### src/rtl/vga_snapshot_ctrl.sv
// Frame-synchronous debug snapshot: latches the live debug bus into a shadow register at
// vsync start, with freeze and single-frame step for on-screen debugging.
module vga_snapshot_ctrl #(
    parameter int unsigned DATA_W     = 256,
    parameter int unsigned FRAME_DIV  = 1,
    parameter int unsigned VS_ACT_LOW = 1
) (
    input  logic              clk,
    input  logic              rst,
    input  logic              vs,
    input  logic [DATA_W-1:0] dbg_in,
    input  logic              freeze,
    input  logic              step_req,
    output logic              step_ack,
    output logic [DATA_W-1:0] snap_out,
    output logic              snap_valid,
    output logic [15:0]       frame_cnt
);

    localparam logic       VS_IDLE  = 1'(VS_ACT_LOW);
    localparam logic       VS_ACT   = ~VS_IDLE;
    localparam logic [7:0] DIV_LAST = 8'(FRAME_DIV - 1);

    typedef enum logic [1:0] {
        ST_RUN       = 2'd0,
        ST_FROZEN    = 2'd1,
        ST_STEP_WAIT = 2'd2
    } state_t;

    state_t            state_q;
    logic              vs_q;
    logic              step_q;
    logic              step_ack_q;
    logic              snap_valid_q;
    logic [7:0]        div_q;
    logic [DATA_W-1:0] snap_q;
    logic [15:0]       frame_cnt_q;

    logic vs_start_c;
    logic step_edge_c;
    logic capture_c;

    // A capture happens on a divided vsync in RUN, or on any vsync while a step is pending.
    always_comb begin
        vs_start_c  = (vs == VS_ACT) && (vs_q != VS_ACT);
        step_edge_c = step_req && !step_q;
        capture_c   = 1'b0;
        if (vs_start_c) begin
            if (state_q == ST_RUN && !freeze && div_q == DIV_LAST) begin
                capture_c = 1'b1;
            end
            if (state_q == ST_STEP_WAIT) begin
                capture_c = 1'b1;
            end
        end
    end

    always_ff @(posedge clk or posedge rst) begin
        if (rst) begin
            state_q      <= ST_RUN;
            vs_q         <= VS_IDLE;
            step_q       <= 1'b0;
            step_ack_q   <= 1'b0;
            snap_valid_q <= 1'b0;
            div_q        <= 8'd0;
            snap_q       <= '0;
            frame_cnt_q  <= 16'd0;
        end else begin
            vs_q        <= vs;
            step_q      <= step_req;
            step_ack_q  <= 1'b0;
            frame_cnt_q <= frame_cnt_q + 16'(vs_start_c);

            if (capture_c) begin
                snap_q       <= dbg_in;
                snap_valid_q <= 1'b1;
            end

            unique case (state_q)
                ST_RUN: begin
                    if (freeze) begin
                        state_q <= ST_FROZEN;
                        div_q   <= 8'd0;
                    end else if (vs_start_c) begin
                        div_q <= (div_q == DIV_LAST) ? 8'd0 : div_q + 8'd1;
                    end
                end
                ST_FROZEN: begin
                    // Dropping freeze wins over a coincident step request.
                    if (!freeze) begin
                        state_q <= ST_RUN;
                    end else if (step_edge_c) begin
                        state_q <= ST_STEP_WAIT;
                    end
                end
                ST_STEP_WAIT: begin
                    if (vs_start_c) begin
                        step_ack_q <= 1'b1;
                        state_q    <= freeze ? ST_FROZEN : ST_RUN;
                    end
                end
                default: begin
                    state_q <= ST_RUN;
                    div_q   <= 8'd0;
                end
            endcase
        end
    end

    assign step_ack   = step_ack_q;
    assign snap_out   = snap_q;
    assign snap_valid = snap_valid_q;
    assign frame_cnt  = frame_cnt_q;

endmodule

### config.mk
export PLATFORM = asap7
export DESIGN_NAME = vga_snapshot_ctrl
export DESIGN_NICKNAME = d
export VERILOG_FILES = /design/src/rtl/vga_snapshot_ctrl.sv
export SDC_FILE = /design/constraint.sdc
export NUM_CORES = 1
export LEC_CHECK = 0
export BUFFER_PORTS_ARGS = -buffer_cell BUFx2_ASAP7_75t_R
export CAP_MARGIN = 20
export CELL_PAD_IN_SITES_DETAIL_PLACEMENT = 1
export CELL_PAD_IN_SITES_GLOBAL_PLACEMENT = 1
export CORE_ASPECT_RATIO = 0.8
export CORE_MARGIN = 1
export CORE_UTILIZATION = 37
export CORNER = BC
export DETAILED_ROUTE_END_ITERATION = 8
export GPL_ROUTABILITY_DRIVEN = 0
export PLACE_DENSITY = 0.83
export SLEW_MARGIN = 20
export SYNTH_ARGS = -nofsm -noshare
export SYNTH_HDL_FRONTEND = slang
export SYNTH_SLANG_ARGS = --single-unit
### constraint.sdc
# times in ps, capacitances in fF
create_clock -name clk -period 740 [get_ports clk]
set_input_delay 37 -clock clk [delete_from_list [all_inputs] [get_ports clk]]
set_output_delay 37 -clock clk [all_outputs]
set_load 2 [all_outputs]
==> metrics.txt, run 1 <==
# TYPE chip_impl_metric gauge
chip_impl_metric{name="antenna_cells_inserted",unit=""} 0
chip_impl_metric{name="tritoncts.num_buffers",unit=""} 16
chip_impl_metric{name="fp-row-count",unit=""} 77
chip_impl_info{name="setup.worst_path.class",value="register to register"} 1
chip_impl_metric{name="fillerInstances",unit=""} 3847
chip_impl_metric{name="timing.max_cap.violations",unit=""} 0
chip_impl_metric{name="maximum_number_of_pins_on_one_net_before_global_route_repair",unit=""} 102
chip_impl_metric{name="clkLatencyLatePin",unit="ps"} 66
chip_impl_metric{name="cell_count_after_synthesis",unit=""} 1249
chip_impl_metric{name="power_frac_comb",unit=""} 0.348
chip_impl_metric{name="vias_in_the_first_global_route",unit=""} 17300
chip_impl_metric{name="clock_sink_count",unit=""} 286
chip_impl_metric{name="grt_util_all_layers",unit=""} 0.119
chip_impl_metric{name="drt.antenna.violating_nets",unit=""} 0
chip_impl_metric{name="tns",unit="ps"} 0
chip_impl_metric{name="io_buffer_count",unit=""} 534
chip_impl_metric{name="timing.critical_path.arrival",unit="ps"} 392
chip_impl_metric{name="cellInternalPower",unit="mW"} 1.30
chip_impl_info{name="critPathLaunch",value="div_q[2]"} 1
chip_impl_metric{name="area_growth",unit="%"} 42.7
chip_impl_info{name="largest_delay_share_family_worst_path",value="compound AO/OA/AOI/OAI gates"} 1
chip_impl_metric{name="core_area",unit="µm²"} 547
chip_impl_metric{name="design.portCount",unit=""} 535
chip_impl_metric{name="sw_frac_of_total",unit=""} 0.354
chip_impl_metric{name="synth_cell_types",unit=""} 28
chip_impl_metric{name="largest_driver_fanout_on_the_critical_path",unit=""} 73
chip_impl_metric{name="relSlewSlack",unit=""} 0.0987
chip_impl_metric{name="via_count",unit=""} 18000
chip_impl_metric{name="gr-total-overflow",unit=""} 0
chip_impl_info{name="cts.root.buffer_cell",value="BUFx8"} 1
chip_impl_metric{name="hold_fails_final_rpt",unit=""} 1
chip_impl_info{name="most_used_dff_post_synth",value="DFFASRHQNx1"} 1
chip_impl_metric{name="finish.net_count",unit=""} 2795
chip_impl_info{name="cts_tree",value="built"} 1
chip_impl_info{name="cp_cell_sequence",value="AND4x1, AND5x1, OAI21x1, BUFx6f, AOI22x1"} 1
chip_impl_metric{name="drt_first_pass_iters",unit=""} 4
chip_impl_metric{name="timing.fmax",unit="GHz"} 2.88
chip_impl_metric{name="power.sequential.fraction",unit=""} 0.439
chip_impl_metric{name="dpl.hpwl",unit="µm"} 4070
chip_impl_metric{name="period_share",unit=""} 0.469
chip_impl_metric{name="finalPower",unit="mW"} 2.01
chip_impl_metric{name="cp_data_required_time",unit="ps"} 786
chip_impl_metric{name="drc",unit=""} 0
chip_impl_info{name="worstReg2RegStart",value="div_q[2]"} 1
chip_impl_metric{name="finalMaxSlewViolations",unit=""} 0
chip_impl_info{name="most_frequent_standard_cell_in_the_layout_excluding_fill_and_tap_cells",value="BUFx2"} 1
chip_impl_info{name="cp-start-kind",value="register"} 1
chip_impl_metric{name="power.net_switching",unit="µW"} 713
chip_impl_info{name="worst_setup_path_end_kind",value="register"} 1
chip_impl_metric{name="avgRoutedWirePerCell",unit="µm"} 2.57
chip_impl_metric{name="die-height",unit="µm"} 23.1
chip_impl_metric{name="vias_per_cell",unit=""} 6.58
chip_impl_metric{name="setup_violations",unit=""} 0
chip_impl_metric{name="max_stage_delay",unit="ps"} 55
chip_impl_info{name="crit_path_max_delay_cell_type",value="DFFASRHQNx1"} 1
chip_impl_metric{name="clock_tree.htree_level_count",unit=""} 1
chip_impl_metric{name="finalHoldWorstSlack",unit="ps"} -0.310
chip_impl_metric{name="dp_cells",unit=""} 2185
chip_impl_metric{name="clock_power_share",unit=""} 0.212
chip_impl_info{name="rsz_0062_raised_after_global_routing",value="false"} 1
chip_impl_metric{name="clock_skew",unit="ps"} 6.26
chip_impl_metric{name="die-area",unit="µm²"} 655
chip_impl_metric{name="mean_cell_area_of_the_mapped_netlist",unit="µm²"} 0.165
chip_impl_metric{name="final-instance-count-excl-fill",unit=""} 2736
chip_impl_metric{name="total_leakage_power",unit="nW"} 137
chip_impl_info{name="violations",value="negative hold slack"} 1
chip_impl_metric{name="worst-path-buf-inv",unit=""} 1
chip_impl_metric{name="routed_wirelength",unit="µm"} 7030
chip_impl_metric{name="detailedRoute.firstIterationViolations",unit=""} 386
chip_impl_metric{name="post_route_cells_drive_above_1_share",unit=""} 0.445
chip_impl_info{name="hold_path.startpoint",value="dbg_in[2]"} 1
chip_impl_metric{name="wire_length_of_the_first_global_routing_pass",unit="µm"} 9890
chip_impl_info{name="run_status",value="finished with violations"} 1
chip_impl_info{name="min_path_type",value="input pin to register"} 1
chip_impl_metric{name="die_w",unit="µm"} 28.4
chip_impl_metric{name="yosys_warnings",unit=""} 1
chip_impl_metric{name="final.min_clock_period",unit="ps"} 347
chip_impl_metric{name="yosysSeqAreaShare",unit=""} 0.527
chip_impl_metric{name="ys_seq_elements",unit=""} 286
chip_impl_info{name="layout_common_cells",value="BUFx2 (1059), DFFASRHQNx1 (286), TIEHIx1 (286), INVx1 (279), NOR2x1 (258)"} 1
chip_impl_metric{name="tightestPinTransition",unit="ps"} 288
chip_impl_metric{name="initial_utilization",unit=""} 0.376
chip_impl_metric{name="async_flop_share",unit=""} 1.00
chip_impl_metric{name="post_synth_instance_area",unit="µm²"} 206
chip_impl_metric{name="cts.path.max_buffers",unit=""} 3
chip_impl_metric{name="cts.reportedPaths.clkPinSlew",unit="ps"} 19
chip_impl_metric{name="power.density_cell_area",unit="nW/µm²"} 6860
chip_impl_metric{name="ir_drop",unit="µV"} 2660
power groups by stage:
stage	registers [mW]	clock network, mW	logic (mW)
final	0.885	0.427	0.702
after global routing	0.891	0.444	0.733
after CTS	0.877	0.431	0.672
after detailed placement	0.889	0	0.619
after global placement	0.885	0	0.611
after floorplan	0.878	0	0.406
cell usage after synthesis (6+ instances only):
master / number / share of area
OR2x2: 7 / 0.0030
AND2x2: 7 / 0.0030
OR3x1: 9 / 0.0038
XNOR2x2: 8 / 0.0062
BUFx2: 31 / 0.011
NOR2x1: 258 / 0.11
OAI21x1: 11 / 0.0062
AOI22x1: 256 / 0.18
DFFASRHQNx1: 286 / 0.53
INVx1: 280 / 0.059
BUFx6f: 6 / 0.0042
BUFx12f: 49 / 0.062
layout make-up:
cell class	count	area, µm²	area share
sequential	286	108	0.369
timing repair buffer	1072	79.8	0.272
multi-input combinational	592	69.0	0.235
tie	286	12.5	0.0426
inverter	280	12.3	0.0419
clock buffer	25	5.96	0.0203
tap	193	5.63	0.0192
clock inverter	2	0.146	0.000496
worst register-to-register path: cells and delay by family (launching register included):
family | cells | stage delay [ps]
AO/OA/AOI/OAI | 2 | 166
AND/OR/NAND/NOR | 2 | 66
buffers and inverters | 1 | 40
flip-flops | 1 | 55
timing repair:
| item | CTS | global route |
|---|---|---|
| gates resized for setup | 0 | 0 |
| hold endpoints to repair | 283 | 41 |
| hold buffers | 444 | 76 |
| endpoints found under the setup margin | 0 | 0 |
| setup buffers | 0 | 0 |
worst paths after layout:
path	to	slack, ps	cells after the start
max	snap_out[103]	393	5
min	snap_out[2]	-0.3	4
max reg2reg	snap_out[103]	393	5
min reg2reg	snap_valid	38	1
max in group asynchronous	snap_out[166]	435	6
min in group asynchronous	snap_out[136]	9	4
sequential cells by signal (all words and copies together) (netlist names):
register	count
snap_out	256
vs_q	1
div_q	8
state_q	2
step_q	1
frame_cnt	16
snap_valid	1
step_ack	1
metrics by stage:
stage	instance area, µm²	worst slack, ps	hold slack [ps]	utilization
6_report	294	393	-0.310	0.537
3_5_place_dp	248	411	38.0	0.454
3_3_place_gp	248	415	37.4	0.454
5_1_grt	294	397	-2.03	0.537
4_1_cts	287	403	-15.7	0.525
2_1_floorplan	218	330	27.0	-
metal layers:
metal / share of wire / vias up / wire, µm / global-route usage
M1: - / 6247 / - / -
M2: 0.29 / 9850 / 2030 / 0.228
M3: 0.53 / 1483 / 3760 / 0.267
M4: 0.11 / 419 / 780 / 0.0398
M5: 0.065 / 0 / 456 / 0.0405
M6: 0 / 0 / 0 / 0
M7: 0 / - / 0 / 0
kinds of logic after synthesis:
| group | share of synthesized area |
|---|---|
| buf+inv | 0.139 |
| simple gates | 0.128 |
| flops | 0.527 |
| compound gates | 0.196 |
| xor+xnor | 0.0104 |
| other cells | 0.000212 |
(Power assumes the default switching activity.)
==> inputs of run 2 (changes only) <==
Settings changed: ABC_AREA set to 1.
Clock period 740 ps to 302 ps, I/O delays scaled along.
==> metrics.txt, run 2 <==
# TYPE chip_impl_metric gauge
chip_impl_metric{name="drc",unit=""} 0
chip_impl_info{name="run_status",value="finished with violations"} 1
chip_impl_metric{name="async_flop_share",unit=""} 1.00
chip_impl_metric{name="finalPower",unit="mW"} 8.37
chip_impl_info{name="yosysMostFrequentCell",value="INVx1"} 1
chip_impl_metric{name="ys_seq_elements",unit=""} 286
chip_impl_metric{name="clkLatencyLatePin",unit="ps"} 66
chip_impl_metric{name="power.net_switching",unit="mW"} 3.40
chip_impl_metric{name="final.min_clock_period",unit="ps"} 298
chip_impl_metric{name="post_route_cells_drive_above_1_share",unit=""} 0.592
chip_impl_metric{name="cts.reportedPaths.clkPinSlew",unit="ps"} 14
chip_impl_metric{name="max_stage_delay",unit="ps"} 67
chip_impl_metric{name="clock_skew",unit="ps"} 6.63
chip_impl_metric{name="io_buffer_count",unit=""} 534
chip_impl_metric{name="power.sequential.fraction",unit=""} 0.373
chip_impl_metric{name="largest_driver_fanout_on_the_critical_path",unit=""} 48
chip_impl_info{name="min_path_type",value="input pin to register"} 1
chip_impl_info{name="cell_type_contributing_the_most_total_cell_area_after_synthesis",value="DFFASRHQNx1"} 1
chip_impl_info{name="cts_tree",value="built"} 1
chip_impl_info{name="rsz_0062_raised_after_global_routing",value="false"} 1
chip_impl_metric{name="detailedRoute.firstIterationViolations",unit=""} 445
chip_impl_metric{name="final-instance-count-excl-fill",unit=""} 3262
chip_impl_metric{name="maximum_number_of_pins_on_one_net_before_global_route_repair",unit=""} 75
chip_impl_metric{name="clock_sink_count",unit=""} 286
chip_impl_metric{name="yosysSeqAreaShare",unit=""} 0.526
chip_impl_metric{name="tns",unit="ps"} 0
chip_impl_info{name="cts.root.buffer_cell",value="BUFx8"} 1
chip_impl_info{name="most_used_dff_post_synth",value="DFFASRHQNx1"} 1
chip_impl_metric{name="post_synth_instance_area",unit="µm²"} 206
chip_impl_info{name="violations",value="negative hold slack"} 1
chip_impl_metric{name="reg2reg_slack",unit="ps"} 4
chip_impl_info{name="layout_common_cells",value="BUFx2 (1534), INVx1 (289), DFFASRHQNx1 (286), TIEHIx1 (286), OAI21x1 (266)"} 1
chip_impl_info{name="netlist_top_cells_area",value="DFFASRHQNx1 (53%), OAI21x1 (15%), NAND2x2 (14%)"} 1
chip_impl_metric{name="finish.net_count",unit=""} 3321
chip_impl_metric{name="drt_first_pass_iters",unit=""} 4
chip_impl_metric{name="final_util",unit=""} 0.614
chip_impl_metric{name="largest_register_ff_count",unit=""} 256
chip_impl_metric{name="area_growth",unit="%"} 63.3
chip_impl_metric{name="synth_top_cell_area_share",unit=""} 0.526
chip_impl_metric{name="vias_per_cell",unit=""} 6.42
chip_impl_metric{name="cellInternalPower",unit="mW"} 4.97
chip_impl_metric{name="design.portCount",unit=""} 535
chip_impl_metric{name="finalMaxSlewViolations",unit=""} 0
chip_impl_metric{name="dpl.hpwl",unit="µm"} 4110
chip_impl_metric{name="relSlewSlack",unit=""} 0.522
chip_impl_metric{name="die-height",unit="µm"} 23.1
chip_impl_metric{name="dp_cells",unit=""} 2235
chip_impl_metric{name="finalHoldWorstSlack",unit="ps"} -36.5
chip_impl_metric{name="clock_power_share",unit=""} 0.129
chip_impl_info{name="crit_path_max_delay_cell_type",value="DFFASRHQNx1"} 1
chip_impl_metric{name="yosys_warnings",unit=""} 1
chip_impl_metric{name="tritoncts.num_buffers",unit=""} 16
chip_impl_metric{name="antenna_cells_inserted",unit=""} 0
chip_impl_metric{name="sw_frac_of_total",unit=""} 0.407
chip_impl_metric{name="grt_util_all_layers",unit=""} 0.124
chip_impl_metric{name="clock_tree.htree_level_count",unit=""} 1
chip_impl_info{name="top_layer_used",value="M5"} 1
chip_impl_metric{name="hold_fails_final_rpt",unit=""} 78
chip_impl_metric{name="total_leakage_power",unit="nW"} 186
chip_impl_metric{name="power_frac_comb",unit=""} 0.498
chip_impl_metric{name="timing.max_cap.violations",unit=""} 0
chip_impl_metric{name="die-area",unit="µm²"} 656
chip_impl_metric{name="wl_m4",unit="µm"} 1250
chip_impl_metric{name="tightestPinTransition",unit="ps"} 153
chip_impl_metric{name="power.density_cell_area",unit="nW/µm²"} 24900
chip_impl_metric{name="routed_wirelength",unit="µm"} 9460
chip_impl_metric{name="die_w",unit="µm"} 28.4
chip_impl_metric{name="wire_length_of_the_first_global_routing_pass",unit="µm"} 10200
chip_impl_metric{name="design_area",unit="µm²"} 336
chip_impl_metric{name="ir_drop",unit="µV"} 9290
chip_impl_metric{name="gr-total-overflow",unit=""} 0
chip_impl_metric{name="finalWorstSetupSlack",unit="ps"} 4.17
chip_impl_info{name="most_frequent_standard_cell_in_the_layout_excluding_fill_and_tap_cells",value="BUFx2"} 1
chip_impl_metric{name="vias_in_the_first_global_route",unit=""} 16900
chip_impl_metric{name="via_count",unit=""} 21000
chip_impl_info{name="cp_cell_sequence",value="NAND2x2, NOR2x1, NAND2x1, OAI21x1, BUFx3, BUFx24, NAND2x2, BUFx2, OAI21x1, BUFx2"} 1
chip_impl_metric{name="timing.fmax",unit="GHz"} 3.36
chip_impl_info{name="setup.worst_path.class",value="register to register"} 1
chip_impl_metric{name="cts.repair.resized",unit=""} 0
chip_impl_info{name="worst_setup_path_end_kind",value="register"} 1
chip_impl_metric{name="cts.path.max_buffers",unit=""} 3
chip_impl_info{name="cp-start-kind",value="register"} 1
chip_impl_metric{name="core_area",unit="µm²"} 548
chip_impl_info{name="yosys-top-cells-count",value="INVx1 (290), DFFASRHQNx1 (286), OAI21x1 (266), NAND2x2 (201), NAND2x1 (70)"} 1
chip_impl_metric{name="mean_cell_area_of_the_mapped_netlist",unit="µm²"} 0.164
chip_impl_metric{name="setup_violations",unit=""} 0
chip_impl_metric{name="fp-row-count",unit=""} 77
chip_impl_metric{name="m3WireLength",unit="µm"} 5060
chip_impl_metric{name="place_area",unit="µm²"} 257
chip_impl_metric{name="avgRoutedWirePerCell",unit="µm"} 2.90
chip_impl_metric{name="period_share",unit=""} 0.986
chip_impl_metric{name="synth_cell_types",unit=""} 26
chip_impl_metric{name="timing.critical_path.arrival",unit="ps"} 358
chip_impl_metric{name="drt.antenna.violating_nets",unit=""} 0
chip_impl_metric{name="initial_utilization",unit=""} 0.376
chip_impl_metric{name="cell_count_after_synthesis",unit=""} 1255
chip_impl_metric{name="detail_route.wirelength.m2",unit="µm"} 2600
chip_impl_metric{name="cp_data_required_time",unit="ps"} 362
chip_impl_metric{name="dp_worst_setup_slack",unit="ps"} 50.5
[run 2: changes by cell type in the layout (fill, tap and decap cells not counted), moves of 6 or more]
cell	previous run	this run
XOR2x2	1	11
OR3x1	9	1
AOI22x1	256	0
NAND2x1	2	70
XNOR2x2	8	1
NAND2x2	0	201
OAI21x1	11	266
INVx1	279	289
BUFx6f	7	13
BUFx3	7	13
BUFx2	1059	1534
AOI21x1	0	9
NOR2x1	258	24
[run 2: worst paths after layout]
path	startpoint	endpoint	depth (start not counted)
max	state_q[1]	snap_out[110]	10
min	dbg_in[55]	snap_out[55]	3
max in group asynchronous	rst	snap_out[176]	3
max reg2reg	state_q[1]	snap_out[110]	10
min in group asynchronous	rst	snap_out[249]	2
min reg2reg	snap_out[55]	snap_out[55]	1
[run 2: power groups by stage]
stage	Combinational [mW]	Clock, mW	Sequential (mW)
after floorplan	1.87	0	2.95
after global placement	2.83	0	3.01
after detailed placement	2.88	0	3.03
after CTS	3.33	1.06	3.00
after global routing	4.31	1.11	3.14
final	4.17	1.08	3.12
[run 2: per-layer routing]
| metal | track usage | vias to the layer above |
|---|---|---|
| M6 | 0 | 0 |
| M2 | 0.249 | 11400 |
| M4 | 0.0495 | 440 |
| M1 | - | 7047 |
| M7 | 0 | - |
| M3 | 0.263 | 2048 |
| M5 | 0.0446 | 0 |
[run 2: worst max-delay path: cells and delay by family (launching register included)]
family          cells  cell delay [ps]
simple gates        4               73
compound gates      2               18
flops               1               67
buf+inv             4               86
[run 2: layout make-up]
| type | count | area (µm²) |
|---|---|---|
| clock buffers | 19 | 5.48 |
| fillers | 4353 | 211 |
| repair buffers | 1561 | 115 |
| well taps | 193 | 5.63 |
| multi-input cells | 618 | 75.5 |
| flip-flops and latches | 286 | 108 |
| clock inverters | 8 | 0.685 |
| tie cells | 286 | 12.5 |
| inverters | 291 | 12.8 |
[run 2: logic make-up after synthesis]
kind of cell	after synthesis	synth area share
AO/OA/AOI/OAI	281	0.158
XOR/XNOR	12	0.00934
buffers and inverters	350	0.107
flip-flops	286	0.526
other	1	0.000212
AND/OR/NAND/NOR	325	0.199
[run 2: timing repair]
item,in CTS,in global routing
endpoints found under the hold margin,335,215
hold buffers,456,544
setup buffers,0,0
==> inputs of run 3 (changes only) <==
Settings changed: ABC_AREA 1 to unset.
==> metrics.txt, run 3 (same netlist as run 1, synthesis figures left out) <==
# TYPE chip_impl_metric gauge
chip_impl_info{name="run_status",value="finished with violations"} 1
chip_impl_info{name="violations",value="negative hold slack"} 1
chip_impl_metric{name="timing.critical_path.arrival",unit="ps"} 318
chip_impl_metric{name="die_w",unit="µm"} 28.4
chip_impl_metric{name="final.min_clock_period",unit="ps"} 269
chip_impl_metric{name="power.density_cell_area",unit="nW/µm²"} 16600
chip_impl_metric{name="antenna_cells_inserted",unit=""} 0
chip_impl_metric{name="cts.path.max_buffers",unit=""} 3
chip_impl_info{name="crit_path_max_delay_cell_type",value="DFFASRHQNx1"} 1
chip_impl_info{name="layout_common_cells",value="BUFx2 (1530), DFFASRHQNx1 (286), TIEHIx1 (286), INVx1 (279), NOR2x1 (258)"} 1
chip_impl_metric{name="finalPower",unit="mW"} 5.49
chip_impl_metric{name="grt_use_m4",unit=""} 0.0422
chip_impl_metric{name="cts.repair.resized",unit=""} 0
chip_impl_info{name="most_frequent_standard_cell_in_the_layout_excluding_fill_and_tap_cells",value="BUFx2"} 1
chip_impl_metric{name="hold_fails_final_rpt",unit=""} 15
chip_impl_metric{name="routed_wirelength",unit="µm"} 9350
chip_impl_metric{name="die-area",unit="µm²"} 655
chip_impl_metric{name="drt_first_pass_iters",unit=""} 4
chip_impl_metric{name="detailedRoute.firstIterationViolations",unit=""} 450
chip_impl_metric{name="cp_data_required_time",unit="ps"} 351
chip_impl_metric{name="post_route_cells_drive_above_1_share",unit=""} 0.537
chip_impl_metric{name="vias_per_cell",unit=""} 6.64
chip_impl_info{name="crit_path_frequent_cell",value="BUFx6f"} 1
chip_impl_metric{name="final-instance-count-excl-fill",unit=""} 3241
chip_impl_info{name="gr-max-usage-layer",value="M3"} 1
chip_impl_metric{name="total_leakage_power",unit="nW"} 166
chip_impl_metric{name="wire_length_of_the_first_global_routing_pass",unit="µm"} 10400
chip_impl_metric{name="vias_in_the_first_global_route",unit=""} 17600
chip_impl_metric{name="max_stage_delay",unit="ps"} 55
chip_impl_info{name="cts_tree",value="built"} 1
chip_impl_info{name="worst_setup_path_end_kind",value="register"} 1
chip_impl_metric{name="tns",unit="ps"} 0
chip_impl_metric{name="initial_utilization",unit=""} 0.376
chip_impl_metric{name="core_area",unit="µm²"} 547
chip_impl_metric{name="die-height",unit="µm"} 23.1
chip_impl_metric{name="finalMaxSlewViolations",unit=""} 0
chip_impl_metric{name="design.portCount",unit=""} 535
chip_impl_metric{name="groute.layer.m3.usage",unit=""} 0.276
chip_impl_metric{name="cts.reportedPaths.clkPinSlew",unit="ps"} 16
chip_impl_info{name="cts.root.buffer_cell",value="BUFx8"} 1
chip_impl_metric{name="gr-usage-m2",unit=""} 0.250
chip_impl_info{name="min_path_type",value="input pin to register"} 1
chip_impl_metric{name="maximum_number_of_pins_on_one_net_before_global_route_repair",unit=""} 80
chip_impl_metric{name="clock_skew",unit="ps"} 6.32
chip_impl_metric{name="largest_register_ff_count",unit=""} 256
chip_impl_metric{name="timing.max_cap.violations",unit=""} 0
chip_impl_metric{name="period_share",unit=""} 0.892
chip_impl_metric{name="relSlewSlack",unit=""} 0.467
chip_impl_metric{name="io_buffer_count",unit=""} 534
chip_impl_metric{name="avgRoutedWirePerCell",unit="µm"} 2.89
chip_impl_metric{name="ir_drop",unit="µV"} 8030
chip_impl_metric{name="tightestPinTransition",unit="ps"} 171
chip_impl_metric{name="largest_driver_fanout_on_the_critical_path",unit=""} 31
chip_impl_metric{name="finish.net_count",unit=""} 3299
chip_impl_info{name="rsz_0062_raised_after_global_routing",value="false"} 1
chip_impl_metric{name="via_count",unit=""} 21500
chip_impl_metric{name="fp-row-count",unit=""} 77
chip_impl_metric{name="clock_tree.htree_level_count",unit=""} 1
chip_impl_metric{name="clock_sink_count",unit=""} 286
chip_impl_metric{name="area_growth",unit="%"} 60.7
chip_impl_metric{name="drt.antenna.violating_nets",unit=""} 0
chip_impl_metric{name="finalHoldWorstSlack",unit="ps"} -35.7
chip_impl_metric{name="gr-total-overflow",unit=""} 0
chip_impl_metric{name="setup_violations",unit=""} 0
chip_impl_metric{name="clkLatencyLatePin",unit="ps"} 66
chip_impl_metric{name="dpl.hpwl",unit="µm"} 4260
chip_impl_info{name="setup.worst_path.class",value="register to register"} 1
chip_impl_metric{name="timing.fmax",unit="GHz"} 3.71
chip_impl_info{name="cp_cell_sequence",value="AND4x1, AND5x1, OAI21x1, BUFx6f, BUFx6f, AOI22x1, BUFx2"} 1
chip_impl_metric{name="dp_cells",unit=""} 2219
chip_impl_metric{name="grt_util_all_layers",unit=""} 0.126
chip_impl_info{name="cp-start-kind",value="register"} 1
chip_impl_metric{name="tritoncts.num_buffers",unit=""} 16
chip_impl_metric{name="drc",unit=""} 0
-- run 3: cell type report --
| type | instances | area, µm² |
|---|---|---|
| fillers | 4332 | 216 |
| flip-flops and latches | 286 | 108 |
| clock buffers | 24 | 6.09 |
| tie cells | 286 | 12.5 |
| repair buffers | 1576 | 116 |
| well taps | 193 | 5.63 |
| clock inverters | 4 | 0.335 |
| inverters | 280 | 12.3 |
| multi-input cells | 592 | 69.0 |
-- run 3: repair_timing --
item | 4_1_cts | 5_1_grt
hold endpoints to repair | 339 | 211
setup endpoints to repair | 0 | 0
hold buffers | 452 | 542
setup buffers | 0 | 0
-- run 3: path summary, 6_finish.rpt --
check / startpoint / endpoint / slack, ps / depth (start not counted)
setup / recovery: div_q[0] / snap_out[101] / 33 / 7
hold / removal: dbg_in[162] / snap_out[162] / -36 / 3
setup reg to reg: div_q[0] / snap_out[101] / 33 / 7
hold reg to reg: snap_out[170] / snap_out[170] / 39 / 1
max in group asynchronous: rst / snap_out[244] / 189 / 6
min in group asynchronous: rst / snap_out[153] / -8 / 5
-- run 3: per-layer routing --
metal / part of all wire / routed length, µm / vias up
M1: - / - / 7256
M2: 0.28 / 2570 / 11700
M3: 0.54 / 5050 / 2088
M4: 0.12 / 1150 / 479
M5: 0.061 / 574 / 2
M6: 0 / 0 / 0
M7: 0 / 0 / -
-- run 3: where the power goes --
part           total [mW]  switching [mW]  internal (mW)
combinational        2.19            1.10           1.09
sequential           2.20           0.360           1.84
clock                1.10           0.535          0.566
-- run 3: worst max-delay path: cells and delay by family (launching register included) --
family / cells / cell delay, ps
compound gates: 2 / 35
buf+inv: 3 / 73
simple gates: 2 / 66
flops: 1 / 55
-- run 3: stage by stage --
stage	cell area [µm²]	setup slack [ps]	hold WS, ps	util
after global placement	252	67.4	18.7	0.461
final	331	32.7	-35.7	0.605
after detailed placement	252	65.7	19.0	0.461
after global routing	331	26.5	-37.1	0.605
after floorplan	218	35.9	5.13	-
after CTS	291	49.8	-39.4	0.533
